[src/rtl/fetch_queue.sv]
// fetch_queue: instruction fetch front end.
// Owns the fetch address, issues single-cycle-latency reads to a synchronous
// instruction memory, buffers returned words with their addresses in a small
// FIFO, and hands them to decode over a valid/ready handshake. A redirect
// flushes everything buffered or in flight and restarts fetch at a new address.
module fetch_queue #(
    parameter int                ADDR_W     = 16,
    parameter int                INSTR_W    = 16,
    parameter int                DEPTH      = 4,
    parameter int                ADDR_INC   = 1,
    parameter logic [ADDR_W-1:0] RESET_ADDR = '0
) (
    input  logic                     clk,
    input  logic                     rst_n,
    input  logic                     fetch_en,
    input  logic                     redirect,
    input  logic [ADDR_W-1:0]        redirect_addr,
    output logic                     imem_req,
    output logic [ADDR_W-1:0]        imem_addr,
    input  logic [INSTR_W-1:0]       imem_rdata,
    output logic                     instr_valid,
    input  logic                     instr_ready,
    output logic [INSTR_W-1:0]       instr_data,
    output logic [ADDR_W-1:0]        instr_pc,
    output logic [$clog2(DEPTH):0]   fifo_count
);
    localparam int                PTR_W   = $clog2(DEPTH);
    localparam int                CNT_W   = PTR_W + 1;
    localparam logic [CNT_W:0]    DEPTH_C = (CNT_W + 1)'(DEPTH);
    localparam logic [ADDR_W-1:0] INC_C   = ADDR_W'(ADDR_INC);

    logic [ADDR_W-1:0]  fetch_pc_p0;
    logic               vld_p1;
    logic [ADDR_W-1:0]  pc_p1;
    logic [CNT_W-1:0]   count;
    logic [PTR_W-1:0]   rd_ptr;
    logic [PTR_W-1:0]   wr_ptr;
    logic [INSTR_W-1:0] data_mem [DEPTH];
    logic [ADDR_W-1:0]  pc_mem   [DEPTH];
    logic               kill;
    logic               push;
    logic               pop;

    // A response returning while a redirect is active belongs to the old
    // stream; kill drops it so it never reaches the FIFO.
    assign kill = redirect;
    assign push = vld_p1 & ~kill;
    // The flush wins over a simultaneous pop.
    assign pop  = instr_valid & instr_ready & ~redirect;

    // Credit counts buffered entries plus the one possibly in flight; a pop
    // this cycle only frees a slot next cycle, so overflow cannot happen.
    assign imem_req  = rst_n & fetch_en & ~redirect &
                       (({1'b0, count} + (CNT_W + 1)'(vld_p1)) < DEPTH_C);
    assign imem_addr = fetch_pc_p0;

    assign instr_valid = (count != '0);
    assign instr_data  = instr_valid ? data_mem[rd_ptr] : '0;
    assign instr_pc    = instr_valid ? pc_mem[rd_ptr]   : '0;
    assign fifo_count  = count;

    // Fetch address, in-flight flag and FIFO bookkeeping; redirect flushes all.
    always_ff @(posedge clk or negedge rst_n) begin
        if (!rst_n) begin
            fetch_pc_p0 <= RESET_ADDR;
            vld_p1      <= 1'b0;
            count       <= '0;
            rd_ptr      <= '0;
            wr_ptr      <= '0;
        end else if (redirect) begin
            fetch_pc_p0 <= redirect_addr;
            vld_p1      <= 1'b0;
            count       <= '0;
            rd_ptr      <= '0;
            wr_ptr      <= '0;
        end else begin
            if (imem_req)
                fetch_pc_p0 <= fetch_pc_p0 + INC_C;
            vld_p1 <= imem_req;
            if (push)
                wr_ptr <= wr_ptr + PTR_W'(1);
            if (pop)
                rd_ptr <= rd_ptr + PTR_W'(1);
            case ({push, pop})
                2'b10:   count <= count + CNT_W'(1);
                2'b01:   count <= count - CNT_W'(1);
                default: count <= count;
            endcase
        end
    end

    // ---- stage p1: request address follows the memory read by one cycle ----
    // Datapath storage carries no reset; validity is tracked by count/vld_p1.
    always_ff @(posedge clk) begin
        pc_p1 <= imem_addr;
        if (push) begin
            data_mem[wr_ptr] <= imem_rdata;
            pc_mem[wr_ptr]   <= pc_p1;
        end
    end

    a_no_overflow: assert property (@(posedge clk) disable iff (!rst_n)
                                    count <= CNT_W'(DEPTH));

endmodule

[config.mk]
export PLATFORM = ihp-sg13g2
export DESIGN_NAME = fetch_queue
export DESIGN_NICKNAME = d
export VERILOG_FILES = /design/src/rtl/fetch_queue.sv
export SDC_FILE = /design/constraint.sdc
export NUM_CORES = 1
export LEC_CHECK = 0
export BUFFER_PORTS_ARGS = -buffer_cell sg13g2_buf_4
export CORE_UTILIZATION = 55
export DETAILED_ROUTE_END_ITERATION = 6
export PLACE_DENSITY = 0.78
export SYNTH_ARGS = -nofsm -noshare
export SYNTH_HDL_FRONTEND = slang
export SYNTH_SLANG_ARGS = --single-unit
[constraint.sdc]
create_clock -name clk -period 1.25 [get_ports clk]
set_input_delay 0.1875 -clock clk [delete_from_list [all_inputs] [get_ports clk]]
set_output_delay 0.1875 -clock clk [all_outputs]
set_load 0.05 [all_outputs]
### Word-level counts from Yosys, hierarchy flattened

Memories as Yosys holds them, arrays and structs flattened.
Cells that the tools add are included.

| storage, ports and cells | value |
|---|---|
| bits in registers | 40 |
| RAM bits | 128 |
| input bits | 37 |
| output and inout bits | 53 |
| word-level logic and storage cells | 42 |
| memories | 2 |

| cells by class | value |
|---|---|
| add/subtract/negate cells | 6 |
| magnitude comparators | 1 |
| equal/unequal tests | 2 |
| mux-type cells | 13 |
| bitwise operators | 7 |
| reductions and logical operators | 5 |

Memories:

| name | depth | bits a word | rd ports | clocked after memory_dff | write ports | line | text |
|---|---|---|---|---|---|---|---|
| data_mem | 4 | 16 | 1 | 0 | 1 | 38 | `logic [INSTR_W-1:0] data_mem [DEPTH];` |
| pc_mem | 4 | 16 | 1 | 0 | 1 | 39 | `logic [ADDR_W-1:0] pc_mem [DEPTH];` |

Operators by type and width:

| kind | number |
|---|---|
| $mux W16 | 4 |
| $add A16 B1 Y16 const B | 1 |
| $mux W2 | 4 |
| $and A1 B1 Y1 | 6 |
| $pmux W3 S2 | 1 |
| $reduce_bool A2 Y1 | 3 |
| $reduce_bool A3 Y1 | 2 |
| $add A2 B1 Y2 const B | 2 |
| $add A3 B1 Y4 | 1 |
| $lt A4 B3 Y1 const B | 1 |
| $add A3 B1 Y3 const B | 1 |
| $mux W1 | 3 |
| $mux W3 | 1 |
| $sub A3 B1 Y3 const B | 1 |
| $eq A2 B1 Y1 const B | 1 |
| $eq A2 B2 Y1 const B | 1 |
| $not A1 Y1 | 1 |

### Longest topological paths before layout

Gate-level depths: netlist of the first run.

| depth | value |
|---|---|
| word-level depth | 6 |
| depth in mapped cells | 8 |
| gate-level depth less buffers | 6 |

### Worst setup path after synthesis of the first run

Ideal clock, no wire load.

| timing | value |
|---|---|
| path type | register to register |
| start | register fetch_pc_p0[0] (netlist: imem_addr[0]) |
| end | register fetch_pc_p0[15] (netlist: imem_addr[15]) |
| setup time | 0.119 ns |
| arrival time | 1.167 ns |
| data required time | 1.131 ns |
| slack | -0.036 ns |
| cell stages (with the launch flop) | 8 |
| buffers on the path | 2 |
| clock period less this slack | 1.286 ns |
| cells stage by stage | dfrbpq_1 > and3_1 > buf_8 > nand3_1 > buf_4 > or3_1 > or4_1 > nand3_1 |

| between the ends | value |
|---|---|
| cells in the longest elaborated chain, start to end | 3 |

RTL lines:

| what | line | text |
|---|---|---|
| from (decl) | 32 | `logic [ADDR_W-1:0] fetch_pc_p0;` |
| from (signal assigned) | 71 | `fetch_pc_p0 <= redirect_addr;` |
| from (signal assigned) | 78 | `fetch_pc_p0 <= fetch_pc_p0 + INC_C;` |
| $add A16 B1 Y16 | 78 |  |
| $mux W16 | 77 | `if (imem_req)` |
| $mux W16 | 70 | `end else if (redirect) begin` |

No other way between the ends. The select of a mux whose other input is x is not followed.
A chain may end at the register's enable or synchronous reset.

### Worst setup path in the final report of the first run

| timing | value |
|---|---|
| start | register rd_ptr[0] |
| end | output port instr_data[10] |

| between the ends | value |
|---|---|
| cells in the longest elaborated chain, start to end | 2 |

RTL lines:

| what | line | text |
|---|---|---|
| from (decl) | 36 | `logic [PTR_W-1:0] rd_ptr;` |
| from (signal assigned) | 83 | `rd_ptr <= rd_ptr + PTR_W'(1);` |
| $mem_v2 Z4 W16 | -- |  |
| $mux W16 | 58 | `assign instr_data = instr_valid ? data_mem[rd_ptr] : '0;` |
| to (decl) | 23 | `output logic [INSTR_W-1:0] instr_data,` |

No other way between the ends.

==> metrics, run 1 <==
status=finished, violations left; failing checks=max-fanout violations, negative setup slack; WL per Instance=28.03 µm; total CTS buffers=49; layout net count=900; Final Hold Fails=0; skew final=0.004669 ns; Setup TNS Final=-2.940 ns; Reg-to-Reg Start=fifo_count[0]$_DFFE_PN0P_; Worst VDD drop=6879 µV; num rows=41; layout cell share with drive strength beyond 1=26.81%; Fmax=0.7173 GHz; Yosys cell types=34; Initial Util=56.51%; crit path kind=flop to output pin; Most used DFF post-synth=dfrbpq_1; gr ovfl total=0; # DRC=0; Req. time, crit path=1.06 ns; CTS tree=done; CP Capture Type=output pin; arrival time worst endpoint=1.21 ns; 1st-iter DRT viols=268; CTS root buffer=buf_8; Worst-path clk slew=0.03 ns; Pwr Density=843.3 nW/µm²; min-delay worst type=input pin to flop; Setup-failing EPs final=33; RSZ-0062 raised after global routing=yes; H-tree levels=5; post-DP HPWL=17550 µm; hold path depth=3; DR vias=4936; final period utilization=111.5%; total track usage=8.940%; number of synthesized register bits=168; CTS max path bufs=3; I/O Pins=90; final cell count without fillers=869; number of I/O port buffers=89; final WL=24360 µm; max-fanout violation count=1; fin crit period=1.394 ns; Die H=193.8 µm; Cells after Synth=527; Layout Utilization=76.24%; final instance area=18720 µm²; Via density=5.680; Syn Area/Cell=26.32 µm²; ANT cells=0; Layout area overhead=34.91%; Synth top area share=59.33%; first-pass detailed-route iteration total=4; initial antenna violation count=0; max-slew violation count=0; tap cell count=0; max_slew headroom=91.36%; die area=37570 µm²; area leader, netlist=dfrbpq_1; synthesis warning total=1; Fillers=890; Die W=193.8 µm; main area contributors after synthesis=dfrbpq_1 59%, mux2_1 17%, mux4_1 8.8%; actual slew at the worst max-slew pin=0.2166 ns; Leak=547.4 nW; worst skew pair latency=0.37 ns; Startpoint Class=flop; Final ANT Viol Nets=0; max cap viols=0; vias in the first global route=5498; Worst setup startpoint=rd_ptr[0]$_DFFE_PN0P_; pin count of the biggest net entering global routing=17; Worst Reg-to-Reg Cells=8; setup ws final=-0.1441 ns; first-pass GRT wire length=38380 µm; Core Box Area=24550 µm²; worst hold start=redirect_addr[15]; GPL Wtd Cong=0.5246; placed instance area=16440 µm²; synthesized area=13870 µm²; share of the yosys chip area belonging to registers=59.33%; Max FO, Critical Path=7; Placed Instances=793; TritonCTS Sinks=168
-- kinds of logic (layout without fill, tap and decap cells) --
group	count (synthesis)	after routing	synth area share, %
other cells	1	144	0.05232
flops	168	168	59.33
xor+xnor	6	6	0.6278
buf+inv	47	246	4.473
mux	161	161	25.66
compound gates	30	30	2.208
simple gates	114	114	7.651
-- stage by stage --
| stage | hold slack, ns | total power [mW] | worst slack, ns |
|---|---|---|---|
| 2_1_floorplan | 0.2845 | 9.503 | -0.02452 |
| 3_3_place_gp | 0.2261 | 9.992 | 0.1105 |
| 3_5_place_dp | 0.2276 | 10.05 | 0.07291 |
| 4_1_cts | 0.002888 | 15.79 | -0.1693 |
| 5_1_grt | 0.001454 | 16.22 | -0.2089 |
| 6_report | 0.01990 | 15.78 | -0.1441 |
-- layout make-up --
cell class | instances | area (µm²) | area share, %
repair buffers | 177 | 2669 | 14.26
flip-flops and latches | 168 | 8243 | 44.04
clock buffers | 49 | 1504 | 8.037
inverters | 12 | 72.58 | 0.3878
tie cells | 144 | 1045 | 5.584
multi-input cells | 311 | 5138 | 27.46
clock inverters | 8 | 43.55 | 0.2327
-- final timing paths --
path,to,slack [ns]
max reg2reg,imem_addr[9]$_DFFE_PN0P_,0.11
min in group asynchronous,imem_addr[5]$_DFFE_PN0P_,0.03
min,imem_addr[15]$_DFFE_PN0P_,0.02
max,instr_data[10],-0.14
max in group asynchronous,wr_ptr[1]$_DFFE_PN0P_,0.55
min reg2reg,pc_p1[12]$_DFF_P_,0.23
-- cell usage after synthesis, types with 5 or more instances --
library cell,number
dfrbpq_1,168
mux2_1,129
nor2b_1,38
mux4_1,32
nor2_1,20
buf_8,16
nand2_1,13
inv_1,11
a22oi_1,10
buf_1,10
a21oi_1,9
nand3_1,9
nand2b_1,8
o21ai_1,8
buf_2,5
-- placed cells by master, fill, tap and decap left out, types with 3 or more instances in the layout --
cell / count
a21oi_1: 9
a221oi_1: 3
a22oi_1: 10
buf_1: 39
buf_16: 18
buf_2: 15
buf_4: 71
buf_8: 76
dfrbpq_1: 161
dfrbpq_2: 7
dlygate4sd3_1: 7
inv_1: 18
mux2_1: 129
mux4_1: 32
nand2_1: 13
nand2b_1: 8
nand3_1: 9
nand3b_1: 4
nor2_1: 18
nor2_2: 5
nor2b_1: 6
nor2b_2: 32
nor3_1: 3
nor3_2: 4
o21ai_1: 8
tiehi: 144
xnor2_1: 4
-- report_power, final --
part / internal (mW) / switching (mW)
clock: 3.81 / 1.72
sequential: 8.02 / 0.237
combinational: 1.20 / 0.784
-- flip-flops by register name (all words and copies together) (netlist names) --
register and cells:
data_mem 64, pc_mem 64, imem_addr 16, pc_p1 16, fifo_count 3, rd_ptr 2, wr_ptr 2, vld_p1 1
-- critical path: stages (launching register included) --
cell      delay (ns)
dfrbpq_2        0.22
buf_8           0.12
buf_8           0.09
mux4_1          0.22
nor2b_2         0.09
buf_4           0.10
-- layer usage --
layer	global-route usage, %	up-vias	wire length [µm]
Metal4	0.02371	0	559
Metal1	-	2596	-
Metal3	13.72	90	10410
Metal5	0	-	0
Metal2	22.97	2250	13390
-- repair_timing --
item	CTS	global route
hold buffers	3	4
hold endpoints to repair	4	4
setup buffers	8	4
gates resized for setup	66	12
pin swaps	2	3
endpoints found under the setup margin	34	39
No activity file was read; power rests on OpenSTA's default activity.
==> run 2: changes to the inputs <==
--- a/config.mk
+++ b/config.mk
@@ -5,6 +5,7 @@
 export SDC_FILE = /design/constraint.sdc
 export NUM_CORES = 1
 export LEC_CHECK = 0
+export ABC_AREA = 1
 export BUFFER_PORTS_ARGS = -buffer_cell sg13g2_buf_4
 export CORE_UTILIZATION = 55
 export DETAILED_ROUTE_END_ITERATION = 6
==> run 2 against run 1 <==
  * The flow still finishes with violations (max-fanout violations, negative setup slack)
  * Global-route usage rose by 0.74 points
  * Sequential power grew 2.7%
  * Clock power hardly changed
  * Clock skew grew 0.0087 ns
  * Worst hold slack got worse by 0.00076 ns
  * Sequential cell count unchanged
  * Critical endpoint is now instr_pc[2]
  * Maximum frequency fell by 4.4%
==> metrics, run 2 <==
GPL Wtd Cong=0.5274 (was 0.5246); status=finished, violations left (unchanged); layout net count=1278 (was 900); total track usage=9.677% (was 8.940%); Metal2 Use GR=24.38% (was 22.97%); Seq pwr share=44.1% (was 52.3%); CTS tree=done (unchanged); Most used DFF post-synth=dfrbpq_1 (unchanged); most common cell after layout, fill and taps aside=o21ai_1 (was dfrbpq_1); XOR/XNOR Fraction of Synth Area=0.8307% (was 0.6278%); leading cell types by count after synthesis=182 x o21ai_1, 168 x dfrbpq_1, 146 x nand2_1 (was 168 x dfrbpq_1, 129 x mux2_1, 38 x nor2b_1); final period utilization=116.6% (was 111.5%); max-fanout violation count=1 (unchanged); first-pass detailed-route iteration total=5 (was 4); Final ANT Viol Nets=0 (unchanged); number of synthesized register bits=168 (unchanged); CTS max path bufs=3 (unchanged); I/O Pins=90 (unchanged); number of I/O port buffers=89 (unchanged); clock power share=28.8% (was 35.1%); actual slew at the worst max-slew pin=0.2048 ns (was 0.2166 ns); Net Sw Frac=24.40% (was 17.39%); area leader, netlist=dfrbpq_1 (unchanged); vias in the first global route=6864 (was 5498); total CTS buffers=49 (unchanged); Metal2 wire length=15100 µm (was 13390 µm); post-DP HPWL=19360 µm (was 17550 µm); CP Capture Type=output pin (unchanged); ANT cells=0 (unchanged); max_slew headroom=91.83% (was 91.36%); 1st-iter DRT viols=389 (was 268); max-slew violation count=0 (unchanged); synthesis warning total=1 (unchanged); Comb pwr share=27.0% (was 12.6%); DR vias=6809 (was 4936); P_sw=4.688 mW (was 2.745 mW); top-count cell post-synth=o21ai_1 (was dfrbpq_1); crit path kind=flop to output pin (unchanged); Die W=194.4 µm (was 193.8 µm); grt Metal3 use=15.13% (was 13.72%); Req. time, crit path=1.06 ns (about the same); Cells after Synth=868 (was 527); worst skew pair latency=0.38 ns (was 0.37 ns); num rows=41 (unchanged); Core Box Area=24620 µm² (was 24550 µm²); final instance area=19990 µm² (was 18720 µm²); RSZ-0062 raised after global routing=yes (unchanged); skew final=0.01339 ns (was 0.004669 ns); H-tree levels=5 (unchanged); TritonCTS Sinks=168 (unchanged); Metal3 wire len=12010 µm (was 10410 µm); Syn Area/Cell=16.11 µm² (was 26.32 µm²); GR Layer Usage Metal4=0.2440% (was 0.02371%); Final Hold Fails=0 (unchanged); final WL=28220 µm (was 24360 µm); area share of and/or/nand/nor cells after synthesis=16.52% (was 7.651%); fin crit period=1.458 ns (was 1.394 ns); R2R Setup Slk=0 ns (was 0.11 ns); Fmax=0.6858 GHz (was 0.7173 GHz); grt peak-use layer=Metal2 (unchanged); share of the yosys chip area belonging to registers=58.87% (was 59.33%); Worst VDD drop=13110 µV (was 6879 µV); most frequent cells in the layout=182 x o21ai_1, 160 x dfrbpq_1, 144 x nand2_1, 144 x tiehi (was 161 x dfrbpq_1, 144 x tiehi, 129 x mux2_1); main area contributors after synthesis=dfrbpq_1 59%, o21ai_1 12%, nand2_1 7.6% (was dfrbpq_1 59%, mux2_1 17%, mux4_1 8.8%); arrival time worst endpoint=1.27 ns (was 1.21 ns); Startpoint Class=flop (unchanged); Die H=194.4 µm (was 193.8 µm); Setup-failing EPs final=33 (unchanged); Leak=479.0 nW (was 547.4 nW); internal power=14.53 mW (was 13.04 mW); Via density=5.460 (was 5.680); Synth top area share=58.87% (was 59.33%); Worst Hold Slack=0.01913 ns (was 0.01990 ns); # DRC=0 (unchanged); placed instance area=17080 µm² (was 16440 µm²); min-delay worst type=input pin to flop (unchanged); largest family of logic cells by synthesized area=compound AO/OA/AOI/OAI gates (was multiplexers); Max FO, Critical Path=8 (was 7); Compound-Gate Fraction of Synth Area=17.36% (was 2.208%); Pwr Density=961.2 nW/µm² (was 843.3 nW/µm²); Yosys cell types=19 (was 34); layout cell share with drive strength beyond 1=21.41% (was 26.81%); wire length on Metal4=1104 µm (was 559 µm); Largest regs=data_mem (64), pc_mem (64) (unchanged); post-synthesis mux area share=0% (was 25.66%); max cap viols=0 (unchanged); failing checks=max-fanout violations, negative setup slack (unchanged); Initial Util=56.78% (was 56.51%); pin count of the biggest net entering global routing=17 (unchanged); CTS root buffer=buf_8 (unchanged); die area=37800 µm² (was 37570 µm²); gr ovfl total=0 (unchanged); initial antenna violation count=0 (unchanged); Worst-path clk slew=0.03 ns (about the same); tap cell count=0 (unchanged); Layout area overhead=43.02% (was 34.91%); setup ws final=-0.2081 ns (was -0.1441 ns); WL per Instance=22.63 µm (was 28.03 µm); first-pass GRT wire length=43630 µm (was 38380 µm); synthesized area=13980 µm² (was 13870 µm²)
[run 2: path summary, 6_finish.rpt]
kind	start	endpoint	cells after the start
min reg2reg	imem_addr[8]$_DFFE_PN0P_	pc_p1[8]$_DFF_P_	0
max reg2reg	imem_addr[0]$_DFFE_PN0P_	imem_addr[15]$_DFFE_PN0P_	10
min in group asynchronous	rst_n	imem_addr[7]$_DFFE_PN0P_	2
max	rd_ptr[0]$_DFFE_PN0P_	instr_pc[2]	9
max in group asynchronous	rst_n	wr_ptr[1]$_DFFE_PN0P_	4
min	redirect_addr[1]	imem_addr[1]$_DFFE_PN0P_	3
[run 2: final cells by class]
cell class	instances	area, µm²
Fill cell	909	4629
Multi-Input combinational cell	556	5102
Timing Repair Buffer	237	3565
Sequential cell	168	8245
Inverter	85	489.9
Tie cell	144	1045
Clock buffer	49	1504
Clock inverter	8	43.55
[run 2: cell families (layout without fill, tap and decap cells)]
| kind of cell | after synthesis | in the layout |
|---|---|---|
| other | 1 | 144 |
| xor gates and xnor gates | 8 | 8 |
| DFF | 168 | 168 |
| AOI/OAI and AO/OA | 265 | 265 |
| and+or+nand+nor | 283 | 283 |
| buffers and inverters | 143 | 379 |
[run 2: per-stage QoR]
step	utilization, %	setup TNS [ns]	power [mW]	instances	worst slack, ns
after floorplan	-	-0.8757	10.90	1011	-0.2612
after global placement	69.32	0	12.29	1162	0.03973
after detailed placement	69.35	-0.04954	12.36	1163	-0.04896
after CTS	79.53	-5.051	18.92	1237	-0.2015
after global routing	81.20	-8.348	19.88	1247	-0.3020
final	81.20	-5.372	19.22	1247	-0.2081
[run 2: layer usage]
| metal | part of all wire (%) | vias to the layer above |
|---|---|---|
| Metal2 | 54 | 3024 |
| Metal5 | 0.021 | - |
| Metal3 | 43 | 170 |
| Metal4 | 3.9 | 2 |
| Metal1 | - | 3613 |
[run 2: power groups by stage]
| stage | combinational, mW | sequential (mW) | clock, mW |
|---|---|---|---|
| final | 5.20 | 8.48 | 5.54 |
| after global routing | 5.52 | 8.53 | 5.83 |
| after CTS | 4.85 | 8.47 | 5.60 |
| after detailed placement | 3.85 | 8.52 | 0 |
| after global placement | 3.79 | 8.50 | 0 |
| after floorplan | 2.31 | 8.59 | 0 |
[run 2: timing repair]
action                                 in CTS  in global routing
setup endpoints to repair                  33                133
setup buffers                              15                 17
endpoints found under the hold margin       2                  0
pin swaps                                  41                 27
hold buffers                                2                  0
gates resized for setup                   112                 44
[run 2: worst max-delay path, stage by stage (launching register included)]
cell and delay [ns]:
dfrbpq_2 0.20, inv_4 0.05, buf_8 0.08, buf_16 0.07, buf_16 0.07, buf_1 0.07
nand2b_1 0.05, nand3_1 0.09, a21oi_2 0.10, buf_8 0.11
==> run 3: changes to the inputs <==
--- a/config.mk
+++ b/config.mk
@@ -13,3 +13,4 @@
 export SYNTH_ARGS = -nofsm -noshare
 export SYNTH_HDL_FRONTEND = slang
 export SYNTH_SLANG_ARGS = --single-unit
+export TNS_END_PERCENT = 30
==> run 3 against run 2 <==
  * The run still ends with max-fanout violations, negative setup slack unresolved
  * Core utilization rose by 1.5 points
  * Non-clock buffer count rose by 21
  * Sequential share of layout area fell by 0.71 points
  * Die area did not move
  * Wire length rose by 8.4%
  * Clock-buffer cell count did not move
  * First-iteration DRC count rose by 13%
  * Total power rose by 1.7%
  * Worst hold slack improved by 0.014 ns
  * Largest power group unchanged
  * Highest routed layer is now Metal4
==> metrics, run 3 (synthesis results as in run 2) <==
status=finished, violations left (unchanged); failing checks=max-fanout violations, negative setup slack (unchanged); CP Capture Type=output pin (unchanged); reg2reg end=fifo_count[2]$_DFFE_PN0P_ (was imem_addr[15]$_DFFE_PN0P_); number of I/O port buffers=89 (unchanged); Die H=194.4 µm (unchanged); max_slew headroom=91.62% (was 91.83%); CTS tree=done (unchanged); tap cell count=0 (unchanged); arrival time worst endpoint=1.25 ns (was 1.27 ns); GPL Wtd Cong=0.5064 (was 0.5274); RSZ-0062 raised after global routing=yes (unchanged); Max FO, Critical Path=5 (was 8); first-pass detailed-route iteration total=4 (was 5); setup ws final=-0.1922 ns (was -0.2081 ns); Final ANT Viol Nets=0 (unchanged); Layout area overhead=45.59% (was 43.02%); TritonCTS Sinks=168 (unchanged); min-delay worst type=input pin to flop (unchanged); final instance area=20350 µm² (was 19990 µm²); actual slew at the worst max-slew pin=0.2102 ns (was 0.2048 ns); ANT cells=0 (unchanged); Worst Reg-to-Reg Cells=14 (was 10); max-slew violation count=0 (unchanged); Core Box Area=24620 µm² (unchanged); pin count of the biggest net entering global routing=17 (unchanged); worst hold start=redirect_addr[3] (was redirect_addr[1]); crit path kind=flop to output pin (unchanged); post-DP HPWL=19350 µm (was 19360 µm); Worst setup startpoint=fifo_count[0]$_DFFE_PN0P_ (was rd_ptr[0]$_DFFE_PN0P_); Placed Instances=1160 (was 1163); total CTS buffers=49 (unchanged); Fillers=818 (was 909); Largest regs=data_mem (64), pc_mem (64) (unchanged); I/O Pins=90 (unchanged); skew final=0.007764 ns (was 0.01339 ns); final period utilization=115.4% (was 116.6%); Startpoint Class=flop (unchanged); num rows=41 (unchanged); max-fanout violation count=1 (unchanged); most frequent cells in the layout=182 x o21ai_1, 158 x dfrbpq_1, 144 x nand2_1, 144 x tiehi (was 182 x o21ai_1, 160 x dfrbpq_1, 144 x nand2_1, 144 x tiehi); Worst-path clk slew=0.03 ns (about the same); vias in the first global route=7128 (was 6864); Worst Hold Slack=0.03361 ns (was 0.01913 ns); Hold EP=imem_addr[3]$_DFFE_PN0P_ (was imem_addr[1]$_DFFE_PN0P_); hold path depth=3 (unchanged); Die W=194.4 µm (unchanged); delay-heaviest family, CP=buffers and inverters (unchanged); 1st-iter DRT viols=441 (was 389); WP buf/inv=5 (was 6); final cell count without fillers=1268 (was 1247); total power=19.55 mW (was 19.22 mW); final WL=30600 µm (was 28220 µm); Pwr Density=960.5 nW/µm² (was 961.2 nW/µm²); Worst VDD drop=15370 µV (was 13110 µV); fin crit period=1.442 ns (was 1.458 ns); initial antenna violation count=0 (unchanged); DR vias=7199 (was 6809); Reg-to-Reg Start=fifo_count[0]$_DFFE_PN0P_ (was imem_addr[0]$_DFFE_PN0P_); H-tree levels=5 (unchanged); # DRC=0 (unchanged); most common cell after layout, fill and taps aside=o21ai_1 (unchanged); Fmax=0.6934 GHz (was 0.6858 GHz); Leak=474.7 nW (was 479.0 nW); layout net count=1299 (was 1278); Worst path max stage delay=0.19 ns (was 0.20 ns); first-pass GRT wire length=47250 µm (was 43630 µm); layout cell share with drive strength beyond 1=22.32% (was 21.41%); die area=37800 µm² (unchanged); max cap viols=0 (unchanged); Worst path most repeated cell=buf_8; gr ovfl total=0 (unchanged); CTS max path bufs=3 (unchanged); Req. time, crit path=1.06 ns (about the same); worst skew pair latency=0.37 ns (was 0.38 ns); CTS root buffer=buf_8 (unchanged); Initial Util=56.78% (unchanged); R2R Setup Slk=-0.11 ns (was 0 ns); placed instance area=17010 µm² (was 17080 µm²); Final Hold Fails=0 (unchanged); Cell Chain, Critical Path=nor2_2 -> buf_1 -> inv_2 -> nor2_2 -> buf_8 -> buf_8 -> a21oi_2 -> buf_8 (was inv_4 -> buf_8 -> buf_16 -> buf_16 -> buf_1 -> nand2b_1 -> nand3_1 -> a21oi_2 -> buf_8); Via density=5.677 (was 5.460); Setup-failing EPs final=42 (was 33); total track usage=10.59% (was 9.677%); WL per Instance=24.13 µm (was 22.63 µm); CP max stage cell=dfrbpq_2 (unchanged)
run 3: changes by cell type in the layout (fill, tap and decap cells not counted), sizes merged:
cell	change
buf	+19
dlygate4sd3	+2
run 3: stage by stage:
stage | setup TNS [ns] | utilization, % | worst slack [ns]
after floorplan | -2.319 | - | -0.2612
after global placement | 0 | 69.08 | 0.04124
after detailed placement | -0.08529 | 69.08 | -0.03472
after CTS | -3.830 | 81.29 | -0.1302
after global routing | -10.33 | 82.66 | -0.2714
final | -6.224 | 82.66 | -0.1922
run 3: power by group:
part	internal, mW	switching, mW
logic	2.66	2.82
clock network	3.81	1.77
registers	8.22	0.265
total	14.7	4.86
run 3: worst max path at each step:
stage,endpoint,slack (ns),depth (start not counted)
2_1_floorplan,imem_addr[15]$_DFFE_PN0P_,-0.26,10
6_report,instr_pc[8],-0.19,8
3_5_place_dp,data_mem[1][2]$_DFFE_PP_,-0.03,6
3_3_place_gp,data_mem[1][0]$_DFFE_PP_,0.04,6
4_1_cts,instr_data[14],-0.13,8
5_1_grt,instr_data[15],-0.27,8
run 3: final cells by class:
| class | instances | area [µm²] | share of cell area (%) |
|---|---|---|---|
| multi-input cells | 556 | 5118 | 25.15 |
| repair buffers | 258 | 3896 | 19.14 |
| clock buffers | 49 | 1504 | 7.390 |
| inverters | 85 | 499.0 | 2.451 |
| flip-flops and latches | 168 | 8248 | 40.52 |
| clock inverters | 8 | 43.55 | 0.2139 |
| tie cells | 144 | 1045 | 5.135 |
run 3: per-layer routing:
layer / wire (µm) / GRT usage (%)
Metal4: 1635 / 0.6159
Metal5: 0 / 0
Metal2: 16790 / 28.22
Metal3: 12170 / 15.10
run 3: repair_timing:
| item | in CTS | in global routing |
|---|---|---|
| cloned | 0 | 0 |
| pin swaps | 31 | 15 |
| endpoints found under the setup margin | 64 | 65 |
| endpoints found under the hold margin | 3 | 3 |
| hold buffers | 3 | 1 |
| setup buffers | 32 | 18 |
| gates resized for setup | 162 | 21 |
run 3: worst reg2reg max path: stages, from the launching register on:
cell	delay [ns]
dfrbpq_2	0.19
nor2_2	0.08
buf_1	0.09
buf_1	0.07
buf_1	0.06
buf_1	0.06
buf_1	0.06
buf_1	0.06
buf_1	0.07
buf_1	0.08
buf_2	0.08
nand2_1	0.06
o21ai_1	0.08
o21ai_1	0.12
a21oi_1	0.07
